<file path="config.mk">
export PLATFORM = asap7
export DESIGN_NAME = inst_fetch_ctrl
export DESIGN_NICKNAME = d
export VERILOG_FILES = /design/src/rtl/inst_fetch_ctrl.sv
export SDC_FILE = /design/constraint.sdc
export NUM_CORES = 1
export LEC_CHECK = 0
export ABC_AREA = 1
export ABC_CLOCK_PERIOD_IN_PS = 140
export BUFFER_PORTS_ARGS = -buffer_cell BUFx2_ASAP7_75t_R
export CORE_MARGIN = 1
export CORE_UTILIZATION = 45
export CORNER = BC
export CTS_CLUSTER_DIAMETER = 30
export DETAILED_ROUTE_END_ITERATION = 10
export PLACE_DENSITY = 0.92
export SYNTH_ARGS = -nofsm -noshare
export SYNTH_HDL_FRONTEND = slang
export SYNTH_SLANG_ARGS = --single-unit
</file>
<file path="constraint.sdc">
# times in ps, capacitances in fF
create_clock -name Clk -period 140 [get_ports Clk]
set_input_delay 42 -clock Clk [delete_from_list [all_inputs] [get_ports Clk]]
set_output_delay 42 -clock Clk [all_outputs]
set_load 3 [all_outputs]
</file>
<file path="src/rtl/inst_fetch_ctrl.sv">
// ---------------------------------------------------------------------------
// inst_fetch_ctrl : two-cycle SETUP/ACCESS instruction fetch sequencer.
// Optional macro FETCH_ALIGN_CHECK_EN: misaligned redirects halt the fetcher.
// Revision: 1.0
// ---------------------------------------------------------------------------
`default_nettype none

module inst_fetch_ctrl #(
  parameter logic [31:0] RESET_PC  = 32'h00000000,
  parameter int          MEM_BYTES = 256
) (
  input  logic        Clk,
  input  logic        Reset_n,
  output logic        MemEnable,
  output logic [31:0] MemAddress,
  input  logic [31:0] MemDataOut,
  input  logic        Stall,
  input  logic        BranchTaken,
  input  logic [31:0] BranchTarget,
  output logic [31:0] Instr,
  output logic        InstrValid,
  output logic [31:0] PC,
  output logic        FetchErr
);

  localparam logic [31:0] C_ADDR_MASK = 32'(MEM_BYTES - 1);

  typedef enum logic [1:0] {
    SETUP  = 2'd0,
    ACCESS = 2'd1,
    HALT   = 2'd2
  } state_t;

  state_t      r_state, w_state_nxt;
  logic [31:0] r_fptr, w_fptr_nxt;
  logic [31:0] r_instr, w_instr_nxt;
  logic [31:0] r_pc, w_pc_nxt;
  logic        r_valid, w_valid_nxt;
  logic        r_err, w_err_nxt;
  logic [31:0] w_redirect;
  logic        w_misaligned;

  assign w_redirect = BranchTarget & ~32'h3 & C_ADDR_MASK;

`ifdef FETCH_ALIGN_CHECK_EN
  assign w_misaligned = |BranchTarget[1:0];
`else
  assign w_misaligned = 1'b0;
`endif

  assign MemAddress = r_fptr;
  assign Instr      = r_instr;
  assign PC         = r_pc;
  assign InstrValid = r_valid;
  assign FetchErr   = r_err;

  always_ff @(posedge Clk or negedge Reset_n) begin
    if (!Reset_n) begin
      r_state <= SETUP;
      r_fptr  <= RESET_PC;
      r_instr <= '0;
      r_pc    <= '0;
      r_valid <= 1'b0;
      r_err   <= 1'b0;
    end else begin
      r_state <= w_state_nxt;
      r_fptr  <= w_fptr_nxt;
      r_instr <= w_instr_nxt;
      r_pc    <= w_pc_nxt;
      r_valid <= w_valid_nxt;
      r_err   <= w_err_nxt;
    end
  end

  always_comb begin
    w_state_nxt = r_state;
    w_fptr_nxt  = r_fptr;
    w_instr_nxt = r_instr;
    w_pc_nxt    = r_pc;
    w_valid_nxt = r_valid;
    w_err_nxt   = r_err;
    MemEnable   = 1'b0;

    // A held instruction is consumed on any cycle without back-pressure.
    if (r_state != HALT && !Stall) w_valid_nxt = 1'b0;

    case (r_state)
      SETUP: begin
        if (!Stall) w_state_nxt = ACCESS;
      end
      ACCESS: begin
        MemEnable   = 1'b1;
        w_instr_nxt = MemDataOut;
        w_pc_nxt    = r_fptr;
        w_valid_nxt = 1'b1;
        w_fptr_nxt  = (r_fptr + 32'd4) & C_ADDR_MASK;
        w_state_nxt = SETUP;
      end
      HALT: begin
      end
      default: w_state_nxt = SETUP;
    endcase

    // Redirect overrides both back-pressure and the capture of this cycle.
    if (BranchTaken && r_state != HALT) begin
      w_valid_nxt = 1'b0;
      w_instr_nxt = r_instr;
      w_pc_nxt    = r_pc;
      if (w_misaligned) begin
        w_err_nxt   = 1'b1;
        w_fptr_nxt  = r_fptr;
        w_state_nxt = HALT;
      end else begin
        w_fptr_nxt  = w_redirect;
        w_state_nxt = SETUP;
      end
    end
  end

endmodule

`default_nettype wire

</file>
<file path="asap7_excerpts/config.mk">
# Some lines of asap7/config.mk
# A value set with ?= is a default, which the design's own settings replace.
export DONT_USE_CELLS          = *x1p*_ASAP7* *xp*_ASAP7*
export DONT_USE_CELLS          += SDF* ICG*
export IO_PLACER_H             ?= M4
export IO_PLACER_V             ?= M5
export MIN_ROUTING_LAYER       ?= M2
export MIN_CLK_ROUTING_LAYER   ?= M4
export MAX_ROUTING_LAYER       ?= M7
</file>
<file path="asap7_excerpts/tech.lef">
# Some lines of asap7/lef/asap7_tech_1x_201209.lef
LAYER M2
  TYPE ROUTING ;
  DIRECTION HORIZONTAL ;
  WIDTH 0.018 ;
  PITCH 0.045 0.036 ;
END M2
LAYER M3
  TYPE ROUTING ;
  DIRECTION VERTICAL ;
  PITCH 0.036 ;
  WIDTH 0.018 ;
END M3
LAYER M4
  TYPE ROUTING ;
  DIRECTION HORIZONTAL ;
  PITCH 0.048 ;
  WIDTH 0.024 ;
END M4
LAYER M5
  TYPE ROUTING ;
  DIRECTION VERTICAL ;
  PITCH 0.048 ;
  WIDTH 0.024 ;
END M5
LAYER M6
  TYPE ROUTING ;
  DIRECTION HORIZONTAL ;
  PITCH 0.064 ;
  WIDTH 0.032 ;
END M6
LAYER M7
  TYPE ROUTING ;
  DIRECTION VERTICAL ;
  PITCH 0.064 ;
  WIDTH 0.032 ;
  TYPE ROUTING ;
  DIRECTION VERTICAL ;
END M7
# Some lines of asap7/lef/asap7sc7p5t_28_R_1x_220121a.lef
SITE asap7sc7p5t
  CLASS CORE ;
  SIZE 0.054 BY 0.270 ;
END asap7sc7p5t
</file>
<file path="asap7_excerpts/setRC.tcl">
# Some lines of asap7/setRC.tcl
# kohm/um and fF/um, for estimates until the routed wires are extracted.
set_layer_rc -layer M2 -resistance 4.62311E-02 -capacitance 1.84542E-01
set_layer_rc -layer M3 -resistance 3.63251E-02 -capacitance 1.53955E-01
set_layer_rc -layer M4 -resistance 2.03083E-02 -capacitance 1.89434E-01
set_layer_rc -layer M5 -resistance 1.93005E-02 -capacitance 1.71593E-01
set_layer_rc -layer M6 -resistance 1.18619E-02 -capacitance 1.76146E-01
set_layer_rc -layer M7 -resistance 1.25311E-02 -capacitance 1.47030E-01
set_wire_rc -signal -resistance 3.23151E-02 -capacitance 1.73323E-01
set_wire_rc -clock -resistance 5.13971E-02 -capacitance 1.44549E-01
</file>
<file path="asap7_excerpts/cells.lib">
/* Parts of the Liberty data used for synthesis and timing (excerpt, values as in the source).
   Cells: for some kinds of gate, the type with the most instances after synthesis (run 1). It also
   covers part of the worst setup path after layout (run 1). Some of that path's arcs have their
   delay table, with only the index points near the path's slews and loads. Further tables are
   examples, with their first few index points only. All files have the units and conditions of the
   first. Everything else is left out. */
/* asap7/lib/NLDM/asap7sc7p5t_INVBUF_RVT_FF_nldm_220122.lib.gz */
library (asap7sc7p5t_INVBUF_RVT_FF_nldm_211120) {
  delay_model : table_lookup;
  capacitive_load_unit (1,ff);
  leakage_power_unit : "1pW";
  time_unit : "1ps";
  voltage_unit : "1V";
  input_threshold_pct_fall : 50;
  input_threshold_pct_rise : 50;
  nom_temperature : 0;
  nom_voltage : 0.77;
  output_threshold_pct_fall : 50;
  output_threshold_pct_rise : 50;
  slew_lower_threshold_pct_fall : 10;
  slew_lower_threshold_pct_rise : 10;
  slew_upper_threshold_pct_fall : 90;
  slew_upper_threshold_pct_rise : 90;
  operating_conditions (PVT_0P77V_0C) {
    process : 1;
    temperature : 0;
    voltage : 0.77;
  }
  lu_table_template (delay_template_7x7_x1) {
    variable_1 : input_net_transition;
    variable_2 : total_output_net_capacitance;
  }
  power_lut_template (power_template_7x7_x1) {
    variable_1 : input_transition_time;
    variable_2 : total_output_net_capacitance;
  }
  cell (BUFx2_ASAP7_75t_R) {
    area : 0.0729;
    leakage_power () {
      value : 86.9786;
    }
    pin (Y) {
      direction : output;
      function : "A";
      internal_power () {
        related_pin : "A";
        rise_power (power_template_7x7_x1) {
          index_1 ("5, 10, 20");
          index_2 ("1.44, 2.88, 5.76");
          values ( \
            "0.225307, 0.235589, 0.246502", \
            "0.218563, 0.227516, 0.237905", \
            "0.212837, 0.219092, 0.224657" \
          );
        }
      }
    }
    pin (A) {
      direction : input;
      capacitance : 0.577042;
      rise_capacitance : 0.577042;
      fall_capacitance : 0.576706;
    }
  }
  cell (BUFx3_ASAP7_75t_R) {
    area : 0.08748;
    pin (Y) {
      direction : output;
      function : "A";
      timing () {
        related_pin : "A";
        timing_sense : positive_unate;
        timing_type : combinational;
        cell_fall (delay_template_7x7_x1) {
          index_1 ("10, 20, 40");
          index_2 ("1.44, 2.88");
          values ( \
            "13.7892, 15.4008", \
            "16.8735, 18.4813", \
            "21.4569, 23.1935" \
          );
        }
      }
    }
    pin (A) {
      direction : input;
      capacitance : 0.693513;
      rise_capacitance : 0.693366;
      fall_capacitance : 0.693513;
    }
  }
  cell (BUFx6f_ASAP7_75t_R) {
    area : 0.1458;
    pin (Y) {
      direction : output;
      function : "A";
      timing () {
        related_pin : "A";
        timing_sense : positive_unate;
        timing_type : combinational;
        cell_rise (delay_template_7x7_x1) {
          index_1 ("5, 10, 20");
          index_2 ("2.88, 5.76");
          values ( \
            "11.1796, 12.8783", \
            "12.7552, 14.4453", \
            "15.2904, 17.0001" \
          );
        }
      }
    }
    pin (A) {
      direction : input;
      capacitance : 1.33316;
      rise_capacitance : 1.33316;
      fall_capacitance : 1.32962;
    }
  }
  cell (INVx1_ASAP7_75t_R) {
    area : 0.04374;
    leakage_power () {
      value : 32.6162;
    }
    pin (Y) {
      direction : output;
      function : "!A";
    }
    pin (A) {
      direction : input;
      capacitance : 0.683716;
      rise_capacitance : 0.683678;
      fall_capacitance : 0.683716;
    }
  }
  cell (INVx2_ASAP7_75t_R) {
    area : 0.05832;
    pin (Y) {
      direction : output;
      function : "!A";
      timing () {
        related_pin : "A";
        timing_sense : negative_unate;
        timing_type : combinational;
        cell_rise (delay_template_7x7_x1) {
          index_1 ("5, 10, 20");
          index_2 ("1.44, 2.88, 5.76");
          values ( \
            "4.89116, 6.83512, 10.7036", \
            "6.27745, 8.52927, 12.3304", \
            "8.25895, 11.2629, 15.8389" \
          );
        }
      }
    }
    pin (A) {
      direction : input;
      capacitance : 1.32045;
      rise_capacitance : 1.31949;
      fall_capacitance : 1.32045;
    }
  }
}
/* asap7/lib/NLDM/asap7sc7p5t_SEQ_RVT_FF_nldm_220123.lib */
library (asap7sc7p5t_SEQ_RVT_FF_nldm_220123) {
  lu_table_template (delay_template_7x7) {
    variable_1 : input_net_transition;
    variable_2 : total_output_net_capacitance;
  }
  power_lut_template (passive_power_template_7x1) {
    variable_1 : input_transition_time;
  }
  cell (DFFASRHQNx1_ASAP7_75t_R) {
    area : 0.37908;
    leakage_power () {
      value : 190.671;
    }
    pin (QN) {
      direction : output;
      function : "IQN";
      timing () {
        related_pin : "CLK";
        timing_sense : non_unate;
        timing_type : rising_edge;
        cell_fall (delay_template_7x7) {
          index_1 ("20, 40, 80");
          index_2 ("0.72, 1.44, 2.88");
          values ( \
            "40.8568, 44.7739, 51.0991", \
            "45.0069, 48.9207, 55.2367", \
            "50.5199, 54.4289, 60.7485" \
          );
        }
      }
    }
    pin (CLK) {
      direction : input;
      capacitance : 0.503152;
      rise_capacitance : 0.503152;
      fall_capacitance : 0.502958;
      internal_power () {
        when : "(!D * !RESETN * !SETN * !QN)";
        rise_power (passive_power_template_7x1) {
          index_1 ("5, 10");
          values ( \
            "0.3345, 0.32966" \
          );
        }
      }
    }
    pin (D) {
      direction : input;
      capacitance : 0.623429;
      rise_capacitance : 0.623429;
      fall_capacitance : 0.620511;
    }
    pin (RESETN) {
      direction : input;
      capacitance : 0.802909;
      rise_capacitance : 0.802909;
      fall_capacitance : 0.800303;
    }
    pin (SETN) {
      direction : input;
      capacitance : 1.16446;
      rise_capacitance : 1.16211;
      fall_capacitance : 1.16446;
    }
    ff (IQN,IQNN) {
      clear : "!SETN";
      clocked_on : "CLK";
      next_state : "!D";
      preset : "!RESETN";
    }
  }
}
</file>
* The excerpt's cells in the synthesized netlist (run 1) *
instances and area
  library cell                   number  total area (µm²)
  BUFx2                          56      4.082
  INVx1                          48      2.100
  DFFASRHQNx1                    46      17.438
  BUFx3                          3       0.262
  BUFx6f                         2       0.292
  INVx2                          2       0.117
  types not in the excerpt (15)  114     10.673
  total                          271     34.963

* Slew, load and delay along the final worst setup path (run 1) *
Extracted parasitics: loads include the wires, and delays are computed at the effective capacitance, not at the whole load.

launch
  path kind = register -> output
  launch clock arrival = 40.9 ps

arc by arc
  library cell  timing arc  edge in and out  input wire delay (ps)  input slew (ps)  fanout  load capacitance (fF)  cell delay (ps)
  DFFASRHQNx1   CLK->QN     rise->fall       0.0                    32.8             2       1.66                   48.3
  BUFx3         A->Y        fall->fall       0.2                    20.6             2       2.24                   17.8
  INVx2         A->Y        fall->rise       0.2                    7.6              1       1.51                   5.7
  BUFx6f        A->Y        rise->rise       0.1                    6.7              1       3.34                   11.9

end of the path
  arrival = 125.5 ps
  data required time = 98.0 ps
  slack = -27.5 ps

==> results.cfg, run 1 <==
[logic_synthesis]
synth_compound_area_share_pct = 14.18
yosys.area_share.simple_pct = 14.85
combinational_family_with_the_most_area_after_synthesis = buffers and inverters
asyncSetResetFlopFracSynth_pct = 100.0
synth_area_per_cell_sq_um = 0.1290
yosys_warnings = 1
post_synth_most_frequent_cells = BUFx2_ASAP7_75t_R (56), INVx1_ASAP7_75t_R (48), DFFASRHQNx1_ASAP7_75t_R (46)
synth_seq_cells = 46
synth_top_area_share_pct = 49.87
synthMostInstantiatedCell = BUFx2_ASAP7_75t_R
synth-main-ff-cell = DFFASRHQNx1_ASAP7_75t_R
netlist_top_cells_area = DFFASRHQNx1_ASAP7_75t_R (50%), BUFx2_ASAP7_75t_R (12%), AO21x1_ASAP7_75t_R (10%), NOR2x1_ASAP7_75t_R (9.8%), INVx1_ASAP7_75t_R (6.0%)
synthDominantAreaCellType = DFFASRHQNx1_ASAP7_75t_R
post_synth_inst_count = 271
ys_seq_area_share_pct = 49.87
netlist_area_sq_um = 34.96
ys_types = 21
xor_xnor_fraction_of_synth_area_pct = 0.9174
post_synthesis_share_of_cell_area_spent_on_full_adders_half_adders_and_majority_gates_pct = 0

[global_route]
grt.overflow.total = 0
grt_start_max_net_pins = 47
global_route.usage.total_pct = 9.041
vias_in_the_first_global_route = 2834
wire_length_of_the_first_global_routing_pass_um = 1304

[routing]
route.detailed.drc = 0
ant_nets = 0
vias_per_cell = 5.237
routed-via-count = 2823
drt_first_pass_iters = 2
post_drt_wl_per_cell_um = 1.601
routed_wl_um = 863
drt_first_iter_violations = 60

[hold_path]
min_to = r_state[0]
hold_start = Stall
worst_hold_path_type = in2reg
worstHoldPathCells = 2

[timing]
post-route-period-util_pct = 119.6
final_worst_path_setup_slack_ps = -27.49
finalSetupViolations = 87
finalClockSkew_ps = 3.756
final_hold_violation_count = 0
worst-slew-pin-transition_ps = 65.61
minimum_period_implied_by_the_final_worst_setup_slack_ps = 167.5
timing.final.max_slew_violations = 0
max_freq_mhz = 5971
rsz0062_at_grt = true
finalSetupTns_ps = -1331
slew_hr_pct = 79.50

[status]
failing_checks = negative setup slack
status = finished with violations

[pwr]
design_power_total_w = 0.001610
vdd.ir_drop.worst_v = 0.007390
pwr_density_cell_nw_per_um2 = 28960
power.leakage_nw = 29.99
swShare_pct = 37.38
cell_internal_pwr_w = 0.001008
combinationalPowerShare_pct = 49.9
seq_power_share_pct = 35.6
power_frac_clock_pct = 14.6
switchingPower_w = 0.0006016

[job]
drv.max_cap_violation_count = 0

[worst_setup_path]
critical_path_peak_fanout = 2
reg2reg_depth = 6
cp_data_arrival_time_ps = 125
max_stage_delay_ps = 48
critical_path.endpoint_type = output pin
critical_path.cell_chain = BUFx3 -> INVx2 -> BUFx6f
startpoint_type = flip-flop
rr_endpoint = Instr[22]
timing.setup.critical_path_class = reg2out
r2r_setup_slack_ps = -19
cp_data_required_time_ps = 98
crit_path_slowest_cell = DFFASRHQNx1_ASAP7_75t_R
r2r_start = r_state[0]

[clock_network]
tritoncts_num_sinks = 46
clock_pin_slew_of_the_registers_on_the_worst_case_setup_and_hold_paths_ps = 33
cts_tree = done
clk_latency_ps = 41
hold_buffers = 0
clock-root-buffer = BUFx2_ASAP7_75t_R
cts_buffers = 5
clk_path_buf_depth = 2
htree_levels = 2

[placed_design]
gp_congestion = 0.5377
placement.cell_area_sq_um = 44.29
post-dp-hpwl_um = 566.7
port-buffer-count = 87

[floorplanning]
fp-row-count = 32
initial_utilization_pct = 46.26
io-pin-count = 167
core-area_sq_um = 75.58
dieWidth_um = 10.81
area_of_the_die_sq_um = 116.9
die_outline_height_um = 10.81

[layout]
final_layout_size_suffix_gt1_share_pct = 46.74
fin_nets = 542
area_delta_synth_final_pct = 58.97
insertedDiodeCount = 0
post-route-cell-area_sq_um = 55.58
## worst max path at each step
stage | start | end | slack [ps]
floorplan | BranchTaken | MemAddress[7] | 3
global placement | BranchTaken | MemAddress[2] | -6
detailed placement | BranchTaken | MemAddress[2] | -9
CTS | r_state[0] | MemEnable | -28
global route | r_state[0] | MemEnable | -32
finish | r_state[0] | MemEnable | -27
## worst max-delay path, delay by kind of cell (launching register included)
| family | cells | cell delay [ps] |
|---|---|---|
| buffers and inverters | 3 | 35 |
| flip-flops | 1 | 48 |
## final cells by class
| cell class | instances | area, sq um |
|---|---|---|
| fill | 387 | 20.00 |
| tap | 64 | 1.866 |
| inverter | 50 | 2.318 |
| timing repair buffer | 161 | 16.29 |
| tie | 99 | 4.330 |
| multi-input combinational | 111 | 12.74 |
| clock inverter | 2 | 0.1604 |
| clock buffer | 6 | 0.4374 |
| sequential | 46 | 17.44 |
## repair_timing
item	in CTS	in global routing
setup buffers	47	7
cloned	8	2
resized for setup	96	26
pin swaps	10	7
endpoints found under the setup margin	69	91
## state kept, by name, summed over array words and instances, names as in the netlist
signal / cells
PC: 6
Instr: 32
r_state: 1
MemAddress: 6
InstrValid: 1
## cell usage in the layout, fill, tap and decap left out, drive strengths merged
| cell type | n |
|---|---|
| AND2 | 6 |
| AO21 | 41 |
| AOI21 | 2 |
| AOI22 | 3 |
| BUF | 167 |
| DFFASRHQN | 46 |
| INV | 52 |
| NAND2 | 8 |
| NAND3 | 2 |
| NOR2 | 40 |
| OAI21 | 6 |
| OR2 | 1 |
| TIEHI | 46 |
| TIELO | 53 |
| XNOR2 | 1 |
| XOR2 | 1 |
## through the flow
step / hold WS [ps] / util (%) / setup slack (ps) / std cells
after global routing: 2.737 / 73.53 / -32.47 / 539
after global placement: 47.96 / 58.60 / -5.562 / 469
after floorplan: 25.10 / - / 3.241 / 368
after detailed placement: 47.75 / 58.60 / -9.091 / 469
after CTS: 3.637 / 71.33 / -27.98 / 532
final: 4.197 / 73.53 / -27.49 / 539
## metal layers
layer	GRT usage (%)	wire [um]	up-vias
M1	-	-	1062
M7	0	0	-
M4	4.599	114	80
M5	4.185	68	0
M6	0	0	0
M3	19.11	433	212
M2	16.36	246	1469
## logic make-up after synthesis
kind of cell	count (synthesis)
buffers and inverters	112
AND/OR/NAND/NOR	57
flip-flops	46
other	2
XOR/XNOR	2
AO/OA/AOI/OAI	52
## power groups by stage
stage	Clock, W	Combinational, W	Sequential [W]
2_1_floorplan	0	0.000375	0.000592
3_3_place_gp	0	0.000504	0.000596
3_5_place_dp	0	0.000511	0.000598
4_1_cts	0.000237	0.000757	0.000570
5_1_grt	0.000248	0.000833	0.000578
6_report	0.000235	0.000802	0.000572
Power figures use the tool's default switching activity.
==> inputs of run 2 (changes only) <==
CORE_ASPECT_RATIO = 0.75   (was unset)
GPL_ROUTABILITY_DRIVEN = 0   (was unset)
==> results.cfg, run 2 (synthesized netlist as in run 1, its figures left out) <==
[routing]
routed-via-count = 2918
post_drt_wl_per_cell_um = 1.728
routed_wl_um = 914
ant_nets = 0
drt_first_pass_iters = 5
vias_per_cell = 5.516
drt_first_iter_violations = 62
route.detailed.drc = 0

[timing]
timing.final.max_slew_violations = 0
post-route-period-util_pct = 119.6
final_hold_violation_count = 0
max_freq_mhz = 5972
finalClockSkew_ps = 4.505
finalSetupViolations = 86
finalSetupTns_ps = -1122
slew_hr_pct = 76.43
fin_worst_hold_slack_ps = 4.611
minimum_period_implied_by_the_final_worst_setup_slack_ps = 167.4
final_worst_path_setup_slack_ps = -27.44
rsz0062_at_grt = true
worst-slew-pin-transition_ps = 75.43

[worst_setup_path]
startpoint_type = flip-flop
critical_path_peak_fanout = 2
cp_data_arrival_time_ps = 125
timing.setup.critical_path_class = reg2out
cp_data_required_time_ps = 98
critical_path.endpoint_type = output pin

[layout]
most-common-layout-cells = BUFx3_ASAP7_75t_R (99), TIELOx1_ASAP7_75t_R (53), BUFx2_ASAP7_75t_R (47), DFFASRHQNx1_ASAP7_75t_R (46), TIEHIx1_ASAP7_75t_R (46)
final_layout_size_suffix_gt1_share_pct = 44.84
fin_nets = 542
largest_reg_flops = 32
filler_cell_count = 372
insertedDiodeCount = 0
layout.cells.most_common = BUFx3_ASAP7_75t_R
area_delta_synth_final_pct = 54.21
post-route-cell-area_sq_um = 53.92
postLayoutCoreUtil_pct = 72.85

[global_route]
vias_in_the_first_global_route = 2740
use_m2_pct = 17.96
wire_length_of_the_first_global_routing_pass_um = 1283
global_route.usage.total_pct = 8.561
grt.overflow.total = 0
grt_start_max_net_pins = 47
globalRoutem4Util_pct = 4.227
global_route.usage.m3_pct = 16.77
grt.busiest_layer = M2

[clock_network]
clk_latency_ps = 41
tritoncts_num_sinks = 46
cts_buffers = 5
cts_tree = done
clk_path_buf_depth = 2
clock_pin_slew_of_the_registers_on_the_worst_case_setup_and_hold_paths_ps = 31
htree_levels = 2
clock-root-buffer = BUFx2_ASAP7_75t_R

[pwr]
vdd.ir_drop.worst_v = 0.01009
pwr_density_cell_nw_per_um2 = 30550
design_power_total_w = 0.001647
power.leakage_nw = 28.13

[floorplanning]
fp-row-count = 27
dieWidth_um = 12.18
area_of_the_die_sq_um = 117.3
die_outline_height_um = 9.634
io-pin-count = 167
core-area_sq_um = 74.01
initial_utilization_pct = 47.24

[placed_design]
port-buffer-count = 87
post-dp-hpwl_um = 575
placement.cell_area_sq_um = 43.80

[hold_path]
worst_hold_path_type = in2reg

[job]
drv.max_cap_violation_count = 0

[status]
status = finished with violations
failing_checks = negative setup slack
==> run 2: cell count changes in the layout (fill, tap and decap cells not counted), moves of 2 or more <==
| cell | change |
|---|---|
| BUFx16f_ASAP7_75t_R | -2 |
| NOR2x1_ASAP7_75t_R | +8 |
| NOR2x2_ASAP7_75t_R | -8 |
| BUFx12f_ASAP7_75t_R | -2 |
| BUFx4f_ASAP7_75t_R | +2 |
| BUFx3_ASAP7_75t_R | +2 |
==> run 2: worst paths after layout <==
| check | to | cells after the start | startpoint | slack (ps) |
|---|---|---|---|---|
| setup / recovery | MemEnable | 3 | r_state[0] | -27 |
| hold / removal | r_state[0] | 2 | Stall | 5 |
| setup reg to reg | Instr[23] | 6 | r_state[0] | -17 |
| hold reg to reg | PC[7] | 2 | PC[7] | 50 |
| max in group asynchronous | Instr[29] | 2 | Reset_n | 104 |
| min in group asynchronous | Instr[31] | 2 | Reset_n | 10 |
==> run 2: per-stage QoR <==
stage / setup WS [ps] / instances
6_report: -27.44 / 529
4_1_cts: -26.08 / 508
3_5_place_dp: -11.30 / 460
3_3_place_gp: -8.797 / 460
2_1_floorplan: 3.241 / 368
5_1_grt: -31.35 / 529
==> run 2: worst max-delay path: stages (launching register included) <==
cell and delay, ps:
DFFASRHQNx1_ASAP7_75t_R 48, BUFx3_ASAP7_75t_R 18, INVx2_ASAP7_75t_R 6, BUFx6f_ASAP7_75t_R 12
==> run 2: cell type report <==
cell class	instances	area [sq um]	share of cell area, %
Timing Repair Buffer	161	15.24	28.26
Tap cell	54	1.575	2.920
Sequential cell	46	17.44	32.34
Multi-Input combinational cell	111	12.22	22.66
Tie cell	99	4.330	8.031
Inverter	50	2.274	4.218
Clock buffer	8	0.8456	1.568
==> run 2: timing repair <==
item / 4_1_cts / 5_1_grt
resized for setup: 65 / 44
gates cloned: 2 / 5
pin swaps: 6 / 27
setup buffers: 38 / 17
endpoints found under the setup margin: 62 / 91
hold buffers: 0 / 0
==> run 2: report_power, final <==
| part | internal, W | switching [W] |
|---|---|---|
| Combinational | 0.000402 | 0.000376 |
| Clock | 0.000138 | 0.000158 |
| Sequential | 0.000517 | 0.0000551 |
==> run 2: layer usage <==
| metal | part of all wire [%] | wire length (um) |
|---|---|---|
| M2 | 32 | 289 |
| M7 | 0 | 0 |
| M5 | 6.8 | 62 |
| M4 | 14 | 125 |
| M3 | 48 | 436 |
| M6 | 0 | 0 |
==> inputs of run 3 (changes only) <==
ABC_CLOCK_PERIOD_IN_PS = 208   (was 140)
SKIP_LAST_GASP = 1   (was unset)
clock period = 208 ps   (was 140 ps; I/O delays follow)
==> results.cfg, run 3 (synthesized netlist as in run 1, its figures left out) <==
[worst_setup_path]
reg2reg_depth = 4
critical_path_peak_fanout = 4
crit_cells = 2
crit_path_slowest_cell = DFFASRHQNx1_ASAP7_75t_R
timing.setup.critical_path_class = reg2out
r2r_start = r_state[0]
rr_endpoint = Instr[27]
crit_buf_inv = 2
critical_path.endpoint_type = output pin
cp_data_arrival_time_ps = 135
cp_data_required_time_ps = 146
critical_path.cell_chain = INVx1 -> BUFx2
cpLargestDelayFamily = flip-flops
max_stage_delay_ps = 50
r2r_setup_slack_ps = 40
startpoint_type = flip-flop

[hold_path]
worst_hold_path_type = in2async

[clock_network]
hold_buffers = 0
cts_buffers = 5
clk_latency_ps = 40
clock_pin_slew_of_the_registers_on_the_worst_case_setup_and_hold_paths_ps = 31
cts_tree = done
clock-root-buffer = BUFx2_ASAP7_75t_R
clk_path_buf_depth = 2
htree_levels = 2
tritoncts_num_sinks = 46

[global_route]
vias_in_the_first_global_route = 2386
grt_start_max_net_pins = 43
wire_length_of_the_first_global_routing_pass_um = 1108
global_route.usage.total_pct = 7.349
grt.overflow.total = 0

[pwr]
design_power_total_w = 0.0009279
power.leakage_nw = 17.80
vdd.ir_drop.worst_v = 0.007453
pwr_density_cell_nw_per_um2 = 21170

[timing]
timing.final.max_slew_violations = 0
finalClockSkew_ps = 3.943
rsz0062_at_grt = false
finalSetupTns_ps = 0
slew_hr_pct = 71.70
max_freq_mhz = 5078
final_hold_violation_count = 0
post-route-period-util_pct = 94.68
finalSetupViolations = 0
minimum_period_implied_by_the_final_worst_setup_slack_ps = 196.9
worst-slew-pin-transition_ps = 90.56

[routing]
post_drt_wl_per_cell_um = 1.530
vias_per_cell = 5.357
drt_first_iter_violations = 56
ant_nets = 0
routed-via-count = 2464
route.detailed.drc = 0
routed_wl_um = 704
drt_first_pass_iters = 3

[layout]
final_layout_size_suffix_gt1_share_pct = 27.59
final-seq-area_sq_um = 17.44
filler_cell_count = 406
insertedDiodeCount = 0
largest_reg_flops = 32
multi_input_comb_area_sq_um = 10.47
area_delta_synth_final_pct = 25.35
layout.cells.most_common = BUFx2_ASAP7_75t_R
fin_nets = 473
most-common-layout-cells = BUFx2_ASAP7_75t_R (93), TIELOx1_ASAP7_75t_R (53), INVx1_ASAP7_75t_R (48), DFFASRHQNx1_ASAP7_75t_R (46), TIEHIx1_ASAP7_75t_R (46)

[floorplanning]
area_of_the_die_sq_um = 117.3
dieWidth_um = 12.18
die_outline_height_um = 9.634
io-pin-count = 167
core-area_sq_um = 74.01
fp-row-count = 27
initial_utilization_pct = 47.24

[job]
drv.max_cap_violation_count = 0

[status]
status = complete, no violations

[placed_design]
post-dp-hpwl_um = 578.5
port-buffer-count = 87
-- run 3: cell count changes in the layout (fill, tap and decap cells not counted), sizes merged --
cell / change
BUF: -69
-- run 3: layout make-up --
cell class              count  share of cell area [%]
flip-flops and latches     46                   39.79
inverters                  50                   5.057
repair buffers             92                   15.87
well taps                  54                   3.593
clock buffers               8                   1.929
tie cells                  99                   9.880
multi-input cells         111                   23.89
-- run 3: where the power goes --
group          internal [W]  switching [W]  total [W]
Combinational      0.000146       0.000191   0.000337
Clock             0.0000929       0.000103   0.000196
Sequential         0.000348      0.0000468   0.000395
Total              0.000587       0.000341   0.000928
-- run 3: worst max path at each step --
| stage | from | endpoint |
|---|---|---|
| 2_1_floorplan | BranchTaken | MemAddress[7] |
| 3_3_place_gp | BranchTaken | MemAddress[4] |
| 4_1_cts | MemAddress[5] | MemAddress[5] |
| 6_report | MemAddress[5] | MemAddress[5] |
| 5_1_grt | MemAddress[2] | MemAddress[2] |
| 3_5_place_dp | BranchTaken | MemAddress[4] |
-- run 3: stage by stage --
step           area, sq um  cells  util, %  hold WS (ps)  worst slack (ps)
2_1_floorplan        39.21    368        -         45.50             50.84
3_3_place_gp         42.89    451    57.96         48.39             32.90
3_5_place_dp         42.89    451    57.96         48.29             31.60
4_1_cts              43.74    459    59.10         24.93             1.006
5_1_grt              43.83    460    59.22         23.62             6.498
6_report             43.83    460    59.22         25.05             11.08
-- run 3: what timing repair did --
item | 4_1_cts | 5_1_grt
setup buffers | 0 | 1
gates resized for setup | 0 | 0
endpoints found under the setup margin | 0 | 1
-- run 3: per-layer routing --
layer | routed length (um) | global-route usage (%)
M2 | 239 | 15.63
M7 | 0 | 0
M5 | 58 | 3.242
M6 | 0 | 0
M3 | 292 | 13.04
M4 | 113 | 4.565
-- run 3: worst reg2reg max path: stages (launching register included) --
cell	delay (ps)
DFFASRHQNx1_ASAP7_75t_R	57
NOR2x2_ASAP7_75t_R	24
BUFx6f_ASAP7_75t_R	31
NOR2x1_ASAP7_75t_R	28
AO21x1_ASAP7_75t_R	15
